## config.mk

```make
export PLATFORM = asap7
export DESIGN_NAME = smux_arb
export DESIGN_NICKNAME = d
export VERILOG_FILES = /design/src/rtl/smux_arb.sv
export SDC_FILE = /design/constraint.sdc
export NUM_CORES = 1
export LEC_CHECK = 0
export ABC_AREA = 1
export BUFFER_PORTS_ARGS = -buffer_cell BUFx2_ASAP7_75t_R
export CAP_MARGIN = 25
export CORE_MARGIN = 0.5
export CORE_UTILIZATION = 35
export CORNER = BC
export CTS_CLUSTER_DIAMETER = 25
export DETAILED_ROUTE_END_ITERATION = 7
export SLEW_MARGIN = 20
export SYNTH_ARGS = -nofsm -noshare
export SYNTH_HDL_FRONTEND = slang
export SYNTH_SLANG_ARGS = --single-unit
```

## constraint.sdc

```tcl
# times in ps, capacitances in fF
create_clock -name clk -period 140 [get_ports clk]
set_input_delay 21 -clock clk [delete_from_list [all_inputs] [get_ports clk]]
set_output_delay 21 -clock clk [all_outputs]
set_load 0.5 [all_outputs]
```

## src/rtl/smux_arb.sv

```systemverilog
// Two-requester arbiter driving a registered mux output; ownership is bounded
// by MAX_HOLD consecutive transfers whenever the other side is waiting.
module smux_arb #(
  parameter int WIDTH    = 1,
  parameter int MAX_HOLD = 4
) (
  input  logic             clk,
  input  logic             rst,
  input  logic             req_a,
  input  logic             req_b,
  input  logic [WIDTH-1:0] a,
  input  logic [WIDTH-1:0] b,
  output logic             gnt_a,
  output logic             gnt_b,
  output logic             sel,
  output logic [WIDTH-1:0] out,
  output logic             out_valid
);

  typedef enum logic [1:0] {IDLE, OWN_A, OWN_B} state_t;

  localparam logic [3:0] HOLD_MAX = 4'(MAX_HOLD);

  state_t           r_state, w_next;
  logic [3:0]       r_cnt, w_cnt, w_cnt_inc;
  logic             r_last_b, w_last_b;
  logic [WIDTH-1:0] r_out, w_data;
  logic             r_valid, w_xfer;

  assign w_cnt_inc = (r_cnt >= HOLD_MAX) ? HOLD_MAX : r_cnt + 4'd1;

  always_comb begin
    w_next   = r_state;
    w_cnt    = r_cnt;
    w_last_b = r_last_b;
    w_xfer   = 1'b0;
    w_data   = a;
    case (r_state)
      IDLE: begin
        w_cnt = '0;
        if (req_a && req_b) w_next = r_last_b ? OWN_A : OWN_B;
        else if (req_a)     w_next = OWN_A;
        else if (req_b)     w_next = OWN_B;
      end
      OWN_A: begin
        w_data = a;
        if (req_a) begin
          w_xfer = 1'b1;
          w_cnt  = w_cnt_inc;
          // Hitting the limit with B waiting makes this transfer A's last.
          if (w_cnt_inc == HOLD_MAX && req_b) begin
            w_next   = OWN_B;
            w_cnt    = '0;
            w_last_b = 1'b0;
          end
        end else begin
          w_next   = req_b ? OWN_B : IDLE;
          w_cnt    = '0;
          w_last_b = 1'b0;
        end
      end
      OWN_B: begin
        w_data = b;
        if (req_b) begin
          w_xfer = 1'b1;
          w_cnt  = w_cnt_inc;
          if (w_cnt_inc == HOLD_MAX && req_a) begin
            w_next   = OWN_A;
            w_cnt    = '0;
            w_last_b = 1'b1;
          end
        end else begin
          w_next   = req_a ? OWN_A : IDLE;
          w_cnt    = '0;
          w_last_b = 1'b1;
        end
      end
      default: begin
        w_next = IDLE;
        w_cnt  = '0;
      end
    endcase
  end

  always_ff @(posedge clk or posedge rst) begin
    if (rst) begin
      r_state  <= IDLE;
      r_cnt    <= '0;
      r_last_b <= 1'b1;
      r_out    <= '0;
      r_valid  <= 1'b0;
    end else begin
      r_state  <= w_next;
      r_cnt    <= w_cnt;
      r_last_b <= w_last_b;
      r_valid  <= w_xfer;
      if (w_xfer) r_out <= w_data;
    end
  end

  assign gnt_a     = (r_state == OWN_A);
  assign gnt_b     = (r_state == OWN_B);
  assign sel       = (r_state == OWN_A);
  assign out       = r_out;
  assign out_valid = r_valid;

endmodule

```

==> impl_metrics.yaml <==
worst_setup_path:
  critPathLaunchType: "flop"
  r2r_end: "r_state[0]"
  cp.arrival_ps: 135
  worstSetupStartpoint: "r_state[0]"
  r2r_setup_slack_ps: -12
  critPathKind: "reg -> out"
  cp_data_required_time_ps: 119
  critPathCaptureType: "output pin"
  reg2reg_from: "r_state[1]"
  rr_worst_depth: 6
  critPathMaxFanout: 3
clock_network:
  hold_buffers: 0
  cts-htree-levels: 1
  cts_buffers: 3
  clkSinkCount: 8
  clockBufferDepth: 2
  cts_root_buffer: "BUFx2"
  cts_tree: "built"
  clk_pin_slew_ps: 11
  insertion_delay_ps: 27
logic_synthesis:
  synth_fa_ha_area_share_pct: 0
  synth_area_sq_um: 7.68
  synth_area_leaders: "DFFASRHQNx1, NAND2x2, NAND2x1, OAI21x1, AO21x1"
  synth.distinct_cells: 19
  ys_ff_latch: 8
  synth_xor_area_share_pct: 0
  syn_area_per_cell_sq_um: 0.140
  synth_compound_area_share_pct: 17.5
  yosys.area_share.simple_pct: 31.9
  yosys_warnings: 1
  synth_comb_area_leader: "simple AND/OR/NAND/NOR gates"
  ys_seq_area_share_pct: 39.5
  synth_top_cell_area_share_pct: 39.5
  yosysTopAreaCell: "DFFASRHQNx1"
  netlist_instances: 55
timing:
  finalSetupViolCount: 10
  period_share_pct: 111
  finClkSkew_ps: 1.44
  rsz0062_at_grt: "yes"
  fmax_mhz: 6430
  final_max_slew_viol_count: 0
  slew_headroom_pct: 84.0
  worst_slack_ps: -15.6
  min_period_ps: 156
  worstMarginPinSlew_ps: 51.1
  finalHoldViolCount: 0
place:
  dp_cells: 114
  gp_congestion: 0.509
  dp_slack_ps: -9.71
  dpl.hpwl_um: 94.8
  io_buffers: 10
drt:
  wl_m2_um: 50
  wl_per_cell_um: 0.975
  wl_m3_um: 59
  drcViolationCount: 0
  initialDrtViolationCount: 0
  wl_um: 118
  firstDrtPassIters: 1
  dr_total_vias: 512
  drtAntennaViolNets: 0
  viasPerCell: 4.23
  m4_length_um: 4
cells_and_area:
  drive_gt1_share_pct: 50.6
  most-common-layout-cells: "BUFx3, BUFx2, DFFASRHQNx1, TIEHIx1"
  fill_cells: 124
  final_common_cell: "BUFx3"
  final_cell_count_no_fill: 121
  fin_nets: 95
  diodes: 0
  area_delta_synth_final_pct: 44.8
global_route:
  grt_pass1_vias: 544
  overflow: 0
  track_usage_pct: 5.63
  grt_max_degree: 9
  grt_pass1_wl_um: 205
die:
  start_util_pct: 36.0
  core_sq_um: 21.3
  core.rowCount: 17
  fp.dieH_um: 5.69
  ioPinCount: 11
  die-area_sq_um: 32.3
  die_w_um: 5.69
flow_run:
  drv_cap: 0
power_and_ir_drop:
  ir_drop_v: 0.0137
  leakage_nw: 6.03
  powerDensity_nw_per_um2: 52600
run_status:
  status: "complete, but fails checks"
  violations: "setup timing"
worst_hold_path:
  hold_class: "in -> async"
==> cell type report <==
cell class	count	area (sq um)	area share (%)
inverters	11	0.612	5.50
repair buffers	24	2.11	19.0
well taps	34	0.991	8.91
multi-input cells	33	3.81	34.2
flip-flops and latches	8	3.03	27.3
clock buffers	3	0.219	1.97
tie cells	8	0.350	3.15
==> stage by stage <==
stage	cell area [sq um]	TNS (ps)	hold slack (ps)	total power, mW	util [%]
2_1_floorplan	7.99	-45.6	18.2	0.386	-
3_3_place_gp	10.4	-40.3	31.7	0.476	48.6
3_5_place_dp	10.4	-50.6	31.6	0.476	48.6
4_1_cts	10.9	-116	3.67	0.573	51.4
5_1_grt	11.1	-150	4.12	0.610	52.2
6_report	11.1	-111	3.57	0.585	52.2
==> Yosys cell counts, drive strengths merged <==
library cell	instances
AND2	1
AND3	2
AO21	4
AOI221	1
BUF	2
DFFASRHQN	8
INV	11
NAND2	13
NAND3	2
NOR2	2
OA21	2
OAI21	5
OR2	1
TIEHI	1
==> critical path, cell delays in order (launching register included) <==
cell	delay, ps
DFFASRHQNx1	54
NAND2x2	22
INVx5	7
BUFx6f	12
BUFx6f	11
==> per-layer routing <==
metal	vias to the layer above	track usage, %	share of wire, %
M1	225	-	-
M2	269	11.8	42
M3	15	11.5	50
M4	3	0.865	3.4
M5	0	3.42	3.4
M6	0	0	0
M7	-	0	0
==> where the power goes <==
part           internal [mW]  switching [mW]  leakage [nW]
sequential             0.122          0.0280         0.878
combinational          0.202           0.177          5.02
clock                 0.0287          0.0273         0.130
total                  0.352           0.233          6.03
==> sequential cells by signal (all words and copies together) (netlist names) <==
signal	cells
r_state	2
r_last_b	1
out_valid	1
out	1
r_cnt	3
==> worst max path at each step <==
| stage | to |
|---|---|
| final | gnt_b |
| after global routing | gnt_b |
| after CTS | gnt_b |
| after detailed placement | r_cnt[0] |
| after global placement | r_cnt[0] |
| after floorplan | r_state[0] |
==> logic make-up (layout without fill, tap and decap cells) <==
family | count (synthesis) | count (layout)
other cells | 1 | 8
compound gates | 12 | 12
simple gates | 21 | 21
buf+inv | 13 | 38
flops | 8 | 8
==> what timing repair did <==
item                                    4_1_cts  5_1_grt
endpoints found under the setup margin       10       11
pin swaps                                     3        6
setup buffers                                 2        2
gates resized for setup                       8        0
(Power assumes the default switching activity.)
